$ cat config.mk
export PLATFORM = ihp-sg13g2
export DESIGN_NAME = sequence_generator
export DESIGN_NICKNAME = d
export VERILOG_FILES = /design/src/rtl/fifo_checker_pkg.sv /design/src/rtl/fifo_checker_sequence_generator.sv
export SDC_FILE = /design/constraint.sdc
export NUM_CORES = 1
export LEC_CHECK = 0
export BUFFER_PORTS_ARGS = -buffer_cell sg13g2_buf_2
export CAP_MARGIN = 20
export CORE_AREA = 25 25 88 91
export CTS_BUF_LIST = sg13g2_buf_2
export CTS_CLUSTER_DIAMETER = 30
export DETAILED_ROUTE_END_ITERATION = 16
export DIE_AREA = 0 0 113 116
export PLACE_DENSITY = 0.33
export SKIP_CTS_REPAIR_TIMING = 1
export SYNTH_ARGS = -nofsm -noshare
export SYNTH_HDL_FRONTEND = slang
export SYNTH_SLANG_ARGS = --single-unit
$ cat constraint.sdc
create_clock -name clk -period 1 [get_ports clk]
set_input_delay 0.2 -clock clk [delete_from_list [all_inputs] [get_ports clk]]
set_output_delay 0.2 -clock clk [all_outputs]
set_load 0.01 [all_outputs]
$ cat src/rtl/fifo_checker_pkg.sv
// Shared types and constants for the fifo_checker block.
package fifo_checker_pkg;

   typedef enum logic {
      S_RUN,
      S_DONE
   } state_t;

   localparam logic [7:0] LFSR_TAPS = 8'hB8;
   localparam logic [7:0] ERR_MAX   = 8'hFF;

endpackage

$ cat src/rtl/fifo_checker_sequence_generator.sv
// Expected-word generator: incrementing counter, or an 8-bit Galois LFSR when
// FIFO_CHECKER_LFSR_EN is defined (that build requires WIDTH = 8).
module sequence_generator
   import fifo_checker_pkg::*;
#(
   parameter int WIDTH = 8,
   parameter int SEED  = 0
) (
   input  logic             clk,
   input  logic             reset_n,
   input  logic             advance,
   output logic [WIDTH-1:0] value
);

`ifdef FIFO_CHECKER_LFSR_EN
   // An all-zero LFSR state locks up, so a zero seed is promoted to 1.
   localparam logic [WIDTH-1:0] START = (SEED == 0) ? WIDTH'(1) : WIDTH'(SEED);

   logic [WIDTH-1:0] next_value;
   assign next_value = (value >> 1) ^ (value[0] ? WIDTH'(LFSR_TAPS) : '0);
`else
   localparam logic [WIDTH-1:0] START = WIDTH'(SEED);

   logic [WIDTH-1:0] next_value;
   assign next_value = value + WIDTH'(1);
`endif

   // NOTE: sequential state is written with <= only, so every flop samples
   // the pre-edge values regardless of process ordering.
   always_ff @(posedge clk) begin
      if (!reset_n) value <= START;
      else if (advance) value <= next_value;
   end

endmodule

==> impl_metrics.ini, run 1 <==
[placement]
hpwl_um = 992
finalWeightedCongestion = 0.482
place.port_buffers = 10
post-place-cells = 56

[sta]
period_share_pct = 90.5
final_hold_violations = 0
fanout_violations = 0
slew_headroom_pct = 93.4
timing_worst_slew_pin_value_ns = 0.166
finalSetupViolCount = 0
period_needed_ns = 0.905
setup_repair_after_global_routing_missed_its_margin = no
final-max-slew-violation-count = 0
timing.clock.skew_ns = 0.000836
setup_tns_final_ns = 0
fmax_mhz = 1110

[synthesis]
seq_area_frac_synth_pct = 56.8
cell_type_with_the_highest_aggregate_area_in_the_netlist = sg13g2_dfrbpq_1
post_syn_instances = 38
ys.warnings.count = 1
synth_top_flop_cell = sg13g2_dfrbpq_1
synth_top_cells_by_area = sg13g2_dfrbpq_1 57%, sg13g2_or3_1 7.4%, sg13g2_a21oi_1 5.3%
netlist_top_cells_count = 8 x sg13g2_dfrbpq_1, 4 x sg13g2_a21oi_1, 4 x sg13g2_nor2_1, 4 x sg13g2_o21ai_1, 4 x sg13g2_or3_1
synthDistinctLibCells = 13
synthMostInstantiatedCell = sg13g2_dfrbpq_1
syn_area_um2 = 689
synthDominantCellAreaShare_pct = 56.8
avg_cell_area_syn_um2 = 18.1
ys_seq_elements = 8

[detailed_routing]
detail_route.wl_per_cell_um = 21.7
drtIter0Drc = 14
routed_length_on_metal4_um = 2
drt_wl_total_um = 1280
drc = 0
avgViaCountPerCell = 4.93
num_vias = 291
detail_route.wirelength.metal2_um = 747
antenna_violating_nets_post_route = 0
highest-signal-layer = Metal4
length_of_routed_metal3_wiring_um = 532
detail_route.first_pass.iterations = 4

[finish]
top_flop_regs = value (8)
num_antenna_cells = 0
fin_cells = 59
syn2layout_area_growth_pct = 24.5
registers.top_by_ff_count = value
layout.filler_cells = 298
design.final.nets = 64
fraction_of_final_layout_cells_sized_beyond_drive_strength_1_pct = 22.0
largest_register_ff_count = 8

[cts]
clock_tree_from_tritoncts = built
tritoncts.num_buffers = 3
clock_latency_ns = 0.15
cts-root-buf = sg13g2_buf_2
tritoncts_num_sinks = 8
clkSlewWorstSetupHoldPaths_ns = 0.05
ctsHtreeMaxLevel = 1
cts-root-to-sink-buffers = 2

[global_routing]
total_routing_usage_reported_by_global_routing_pct = 1.45
pin_count_of_the_biggest_net_entering_global_routing = 9
gr-total-overflow = 0
grt_antenna_before_repair = 0
grt_pass1_vias = 289
grt_first_pass_wirelength_um = 1880

[outcome]
run_status = finished, final reports clean

[pwr]
worst_voltage_drop_across_the_vdd_grid_mv = 2.10
leakagePower_nw = 197
cellPowerDensity_nw_per_um2 = 703

[floorplanning]
fp.dieW_um = 113
chipHeight_um = 116
coreArea_um2 = 4010
rows = 17
initial_utilization_pct = 17.2
tap_cells = 0
floorplan.die_area_um2 = 13100
boundaryPins = 11

[setup_path]
required_ns = 1.04
critical_path_arrival_ns = 0.94
worst_setup_path_end_kind = flip-flop
worstPathMaxFanout = 8
worst-setup-path-type = flip-flop to flip-flop
cp-start-kind = flip-flop

[flow_run]
max_cap_violations = 0

[hold_path]
timing.hold.worst.class = input port to flip-flop
[per-stage QoR]
stage / hold slack [ns] / power (mW) / setup WS (ns) / cell area, um^2 / utilization [%]
4_1_cts: 0.261 / 0.611 / 0.0863 / 858 / 21.4
2_1_floorplan: 0.315 / 0.467 / 0.220 / 740 / -
5_1_grt: 0.289 / 0.626 / 0.0231 / 858 / 21.4
3_3_place_gp: 0.305 / 0.480 / 0.0616 / 831 / 20.7
3_5_place_dp: 0.309 / 0.480 / 0.0669 / 831 / 20.7
6_report: 0.263 / 0.603 / 0.0952 / 858 / 21.4
[critical path, stage by stage, from the launching register on]
cell	delay, ns
sg13g2_dfrbpq_1	0.24
sg13g2_nand4_1	0.12
sg13g2_buf_1	0.16
sg13g2_buf_1	0.11
sg13g2_o21ai_1	0.09
sg13g2_a21oi_1	0.07
[layout by cell type, fill, tap and decap left out]
cell	count
sg13g2_nand3_1	2
sg13g2_inv_1	2
sg13g2_or3_1	4
sg13g2_tiehi	8
sg13g2_xnor2_1	2
sg13g2_dfrbpq_1	8
sg13g2_nor2_1	4
sg13g2_nand4_1	2
sg13g2_buf_1	2
sg13g2_xor2_1	2
sg13g2_buf_2	13
sg13g2_a21oi_1	4
sg13g2_nand2_1	2
sg13g2_o21ai_1	4
[cells by family after synthesis]
kind of cell	after synthesis	share of synthesized area (%)
DFF	8	56.8
AOI/OAI and AO/OA	8	10.5
other	1	1.05
xor gates and xnor gates	4	8.42
buffers and inverters	3	3.68
and+or+nand+nor	14	19.5
[layer usage]
metal	GRT usage (%)	up-vias
Metal1	-	171
Metal2	3.90	118
Metal3	2.07	2
Metal4	0	0
Metal5	0	-
[report_power, final]
| group | switching (mW) | internal (mW) |
|---|---|---|
| clock | 0.0708 | 0.0594 |
| sequential | 0.00593 | 0.441 |
| combinational | 0.0147 | 0.0115 |
| total | 0.0914 | 0.512 |
[final timing paths]
| path | slack [ns] | startpoint | cells after the start | end |
|---|---|---|---|---|
| max | 0.1 | value[0] | 5 | value[5] |
| min | 0.26 | advance | 3 | value[0] |
| max reg2reg | 0.1 | value[0] | 5 | value[5] |
| min reg2reg | 0.32 | value[7] | 2 | value[7] |
[final cells by class]
class,count,area (um^2),share of cell area [%]
sequential,8,392,45.7
multi-input combinational,26,265,30.9
timing repair buffer,12,105,12.3
tie,8,58.1,6.77
clock buffer,3,27.2,3.17
inverter,2,10.9,1.27
(Power assumes the default switching activity.)
==> run 2, diff against run 1 <==
==> constraint.sdc (replaced) <==
create_clock -name clk -period 1 [get_ports clk]
set_input_delay 0.1 -clock clk [delete_from_list [all_inputs] [get_ports clk]]
set_output_delay 0.1 -clock clk [all_outputs]
set_load 0.01 [all_outputs]
==> run 2 against run 1 <==
Compared with the run above: sequential share of layout area is the same; routed wire length rose by 2.2%; register-to-register slack improved by 0.02 ns; power fell by 0.36%; clock power barely moved; first-iteration DRC count up 14%; clock skew up 0.0052 ns; non-clock buffer count unchanged; die area unchanged; cell count unchanged; critical endpoint unchanged.
==> impl_metrics.ini, run 2 (synthesis gave the netlist of run 1 again) <==
[detailed_routing]
antenna_violating_nets_post_route = 0
length_of_routed_metal3_wiring_um = 564
routed_length_on_metal4_um = 0
num_vias = 311
detail_route.first_pass.iterations = 3
drc = 0
detail_route.wl_per_cell_um = 22.2
drtIter0Drc = 16
detail_route.wirelength.metal2_um = 746
avgViaCountPerCell = 5.27
drt_wl_total_um = 1310

[sta]
timing_worst_slew_pin_value_ns = 0.178
slew_headroom_pct = 92.9
fmax_mhz = 1130
fanout_violations = 0
final.hold.worst_slack_ns = 0.167
setup_repair_after_global_routing_missed_its_margin = no
final_hold_violations = 0
finalSetupViolCount = 0
period_share_pct = 88.4
timing.clock.skew_ns = 0.00600
final-max-slew-violation-count = 0
setup_tns_final_ns = 0
period_needed_ns = 0.884

[pwr]
cellPowerDensity_nw_per_um2 = 700
worst_voltage_drop_across_the_vdd_grid_mv = 2.61
leakagePower_nw = 196

[finish]
top_flop_regs = value (8)
multi_input_comb_area_um2 = 265
registers.top_by_ff_count = value
fin_cells = 59
most-common-layout-cells = 13 x sg13g2_buf_2, 8 x sg13g2_dfrbpq_1, 8 x sg13g2_tiehi
layout.filler_cells = 299
num_antenna_cells = 0
final_common_cell = sg13g2_buf_2
largest_register_ff_count = 8
fraction_of_final_layout_cells_sized_beyond_drive_strength_1_pct = 22.0
design.final.nets = 64
syn2layout_area_growth_pct = 24.5
area_taken_by_flip_flops_and_latches_um2 = 392
final_design_area_no_fill_um2 = 858

[cts]
cts-root-buf = sg13g2_buf_2
ctsHtreeMaxLevel = 1
tritoncts.num_buffers = 3
cts-root-to-sink-buffers = 2
clkSlewWorstSetupHoldPaths_ns = 0.05
clock_latency_ns = 0.15
clock_tree_from_tritoncts = built
tritoncts_num_sinks = 8

[placement]
post-place-cells = 56
hpwl_um = 1020
finalWeightedCongestion = 0.472
instance_area_after_placement_um2 = 831
place.port_buffers = 10

[floorplanning]
floorplan.die_area_um2 = 13100
fp.dieW_um = 113
rows = 17
chipHeight_um = 116
boundaryPins = 11
tap_cells = 0
coreArea_um2 = 4010
initial_utilization_pct = 17.2

[setup_path]
worst_setup_path_end_kind = flip-flop
worst-r2r-cell-count = 5
worst-setup-path-type = flip-flop to flip-flop
cp-start-kind = flip-flop
required_ns = 1.04
worstPathMaxFanout = 8
critical_path_arrival_ns = 0.92

[global_routing]
gr-max-usage-layer = Metal2
global_route.usage.metal2_pct = 4.32
grt_use_metal3_pct = 2.16
grt_use_metal4_pct = 0
pin_count_of_the_biggest_net_entering_global_routing = 9
gr-total-overflow = 0
grt_first_pass_wirelength_um = 2040
grt_antenna_before_repair = 0
total_routing_usage_reported_by_global_routing_pct = 1.57
grt_pass1_vias = 322

[flow_run]
max_cap_violations = 0

[hold_path]
hold-path-cell-count = 3
timing.hold.worst.class = input port to flip-flop

[outcome]
run_status = finished, final reports clean
run 2: cell counts in the layout (fill, tap and decap cells not counted):
No cell type changed its count.
run 2: metal layers:
layer	vias up	share of wire (%)
Metal1	171	-
Metal2	140	57
Metal3	0	43
Metal4	0	0
Metal5	-	0
run 2: area by class of cell:
| class | count | area share [%] |
|---|---|---|
| sequential | 8 | 45.7 |
| clock buffer | 3 | 3.17 |
| multi-input combinational | 26 | 30.9 |
| inverter | 2 | 1.27 |
| timing repair buffer | 12 | 12.3 |
| tie | 8 | 6.77 |
run 2: stage by stage:
stage               power (mW)  worst slack (ns)  util (%)
global placement         0.480            0.0875      20.7
detailed placement       0.480             0.105      20.7
finish                   0.601             0.116      21.4
global route             0.623            0.0344      21.4
floorplan                0.467             0.220         -
CTS                      0.607             0.101      21.4
run 2: power by group:
| group | total (mW) | switching, mW | internal, mW |
|---|---|---|---|
| sequential | 0.446 | 0.00544 | 0.441 |
| clock | 0.128 | 0.0680 | 0.0593 |
| combinational | 0.0270 | 0.0155 | 0.0115 |
run 2: worst max-delay path, stage by stage, from the launching register on:
cell and delay, ns:
sg13g2_dfrbpq_1 0.23, sg13g2_nand4_1 0.11, sg13g2_buf_1 0.16, sg13g2_buf_1 0.11, sg13g2_o21ai_1 0.10, sg13g2_a21oi_1 0.07
run 2: path summary, 6_finish.rpt:
check,from,endpoint,slack (ns)
worst min-delay path,advance,value[0],0.17
worst min register to register,value[7],value[7],0.33
worst max register to register,value[0],value[5],0.12
worst max-delay path,value[0],value[5],0.12
==> run 3, diff against run 2 <==
--- a/config.mk
+++ b/config.mk
@@ -12,7 +12,7 @@
 export CTS_CLUSTER_DIAMETER = 30
 export DETAILED_ROUTE_END_ITERATION = 16
 export DIE_AREA = 0 0 113 116
-export PLACE_DENSITY = 0.33
+export RECOVER_POWER = 100
 export SKIP_CTS_REPAIR_TIMING = 1
 export SYNTH_ARGS = -nofsm -noshare
 export SYNTH_HDL_FRONTEND = slang
==> run 3 against run 2 <==
Compared with the run above: power shrank 0.38%; cell count is 1.7% lower; clock-buffer cell count is the same.
==> impl_metrics.ini, run 3 (synthesis gave the netlist of run 1 again) <==
[outcome]
run_status = finished, final reports clean

[detailed_routing]
drc = 0
routed_length_on_metal4_um = 0
detail_route.wirelength.metal2_um = 696
drt_wl_total_um = 1200
drtIter0Drc = 18
avgViaCountPerCell = 4.84
detail_route.wl_per_cell_um = 20.7
num_vias = 281
length_of_routed_metal3_wiring_um = 506
detail_route.first_pass.iterations = 3
antenna_violating_nets_post_route = 0

[setup_path]
critPathTopFamily = simple AND/OR/NAND/NOR gates
worstPathCellList = nand4_1, buf_2, or3_1, a21oi_1
worst_path_max_delay_cell = sg13g2_dfrbpq_1
critical_path_arrival_ns = 0.90
critical_path.reg2reg.startpoint = value[0]
worst-r2r-cell-count = 4
worst-setup-path-type = flip-flop to flip-flop
worstSetupPathDepth = 4
worstPathMaxFanout = 8
critPathBufInv = 1
worst_setup_path_end_kind = flip-flop
maximum_single_stage_delay_on_the_critical_path_ns = 0.24
rrSetupSlack_ns = 0.13
required_ns = 1.03
cp-start-kind = flip-flop
worstReg2RegEnd = value[5]

[global_routing]
gr-total-overflow = 0
total_routing_usage_reported_by_global_routing_pct = 1.51
grt_antenna_before_repair = 0
grt_pass1_vias = 302
grt_first_pass_wirelength_um = 2040
pin_count_of_the_biggest_net_entering_global_routing = 9

[sta]
period_share_pct = 87.3
final.hold.worst_slack_ns = 0.178
setup_repair_after_global_routing_missed_its_margin = no
timing_worst_slew_pin_value_ns = 0.156
timing.clock.skew_ns = 0.000544
finalSetupViolCount = 0
fanout_violations = 0
final-max-slew-violation-count = 0
period_needed_ns = 0.873
setup_tns_final_ns = 0
slew_headroom_pct = 93.8
fmax_mhz = 1150
final_hold_violations = 0

[finish]
layout.filler_cells = 303
top_flop_regs = value (8)
final_design_area_no_fill_um2 = 838
most-common-layout-cells = 8 x sg13g2_buf_1, 8 x sg13g2_dfrbpq_1, 8 x sg13g2_tiehi, 6 x sg13g2_buf_2
design.final.nets = 63
num_antenna_cells = 0
fraction_of_final_layout_cells_sized_beyond_drive_strength_1_pct = 10.3
syn2layout_area_growth_pct = 21.6
largest_register_ff_count = 8
registers.top_by_ff_count = value

[hold_path]
min_delay_worst_endpoint = value[0]
hold-path-cell-count = 3
timing.hold.worst.class = input port to flip-flop
worst_hold_startpoint = advance

[cts]
cts-root-buf = sg13g2_buf_2
tritoncts_num_sinks = 8
clock_latency_ns = 0.15
ctsHtreeMaxLevel = 1
clock_tree_from_tritoncts = built
tritoncts.num_buffers = 3
clkSlewWorstSetupHoldPaths_ns = 0.05
cts-root-to-sink-buffers = 2

[pwr]
worst_voltage_drop_across_the_vdd_grid_mv = 1.16
clock_power_share_pct = 21.2
power.share.switching_pct = 14.8
relative_contribution_of_combinational_cells_to_total_power_pct = 4.2
cellPowerDensity_nw_per_um2 = 714
power.internal_mw = 0.510
switching_power_mw = 0.0884
share_seq_of_total_power_pct = 74.6
leakagePower_nw = 196

[placement]
hpwl_um = 996
finalWeightedCongestion = 0.487
place.port_buffers = 10
instance_area_after_placement_um2 = 824

[floorplanning]
fp.dieW_um = 113
rows = 17
tap_cells = 0
coreArea_um2 = 4010
floorplan.die_area_um2 = 13100
chipHeight_um = 116
boundaryPins = 11
initial_utilization_pct = 17.2

[flow_run]
max_cap_violations = 0
## run 3: cell type report
type	count	area [um^2]	area share (%)
tie	8	58.1	6.93
sequential	8	392	46.8
multi-input combinational	26	265	31.6
timing repair buffer	11	85.3	10.2
inverter	2	10.9	1.30
clock buffer	3	27.2	3.25
## run 3: how the worst max path moves through the flow
| stage | from | to | slack [ns] |
|---|---|---|---|
| floorplan | value[0] | value[7] | 0.22 |
| global placement | value[0] | value[6] | 0.11 |
| global route | value[0] | value[5] | 0.02 |
| detailed placement | value[0] | value[5] | 0.09 |
| CTS | value[0] | value[5] | 0.07 |
| finish | value[0] | value[5] | 0.13 |
## run 3: stage by stage
stage	total power, mW	std cells	util, %	setup slack [ns]
2_1_floorplan	0.467	45	-	0.220
3_3_place_gp	0.479	55	20.5	0.110
3_5_place_dp	0.480	55	20.5	0.0934
4_1_cts	0.604	58	21.2	0.0710
5_1_grt	0.619	58	20.9	0.0167
6_report	0.599	58	20.9	0.127
## run 3: worst reg2reg max path: stages, from the launching register on
cell and delay (ns):
sg13g2_dfrbpq_1 0.24, sg13g2_nand4_1 0.14, sg13g2_buf_2 0.15, sg13g2_or3_1 0.15, sg13g2_a21oi_1 0.07
## run 3: per-layer routing
metal / part of all wire [%] / vias up / track usage [%]
Metal1: - / 168 / -
Metal2: 58 / 113 / 3.80
Metal3: 42 / 0 / 2.38
Metal4: 0 / 0 / 0
Metal5: 0 / - / 0
## run 3: power by group through the flow
stage / combinational, mW / sequential (mW) / clock, mW
floorplan: 0.0128 / 0.454 / 0
global placement: 0.0259 / 0.453 / 0
detailed placement: 0.0269 / 0.453 / 0
CTS: 0.0270 / 0.447 / 0.130
global route: 0.0291 / 0.447 / 0.143
finish: 0.0251 / 0.447 / 0.127
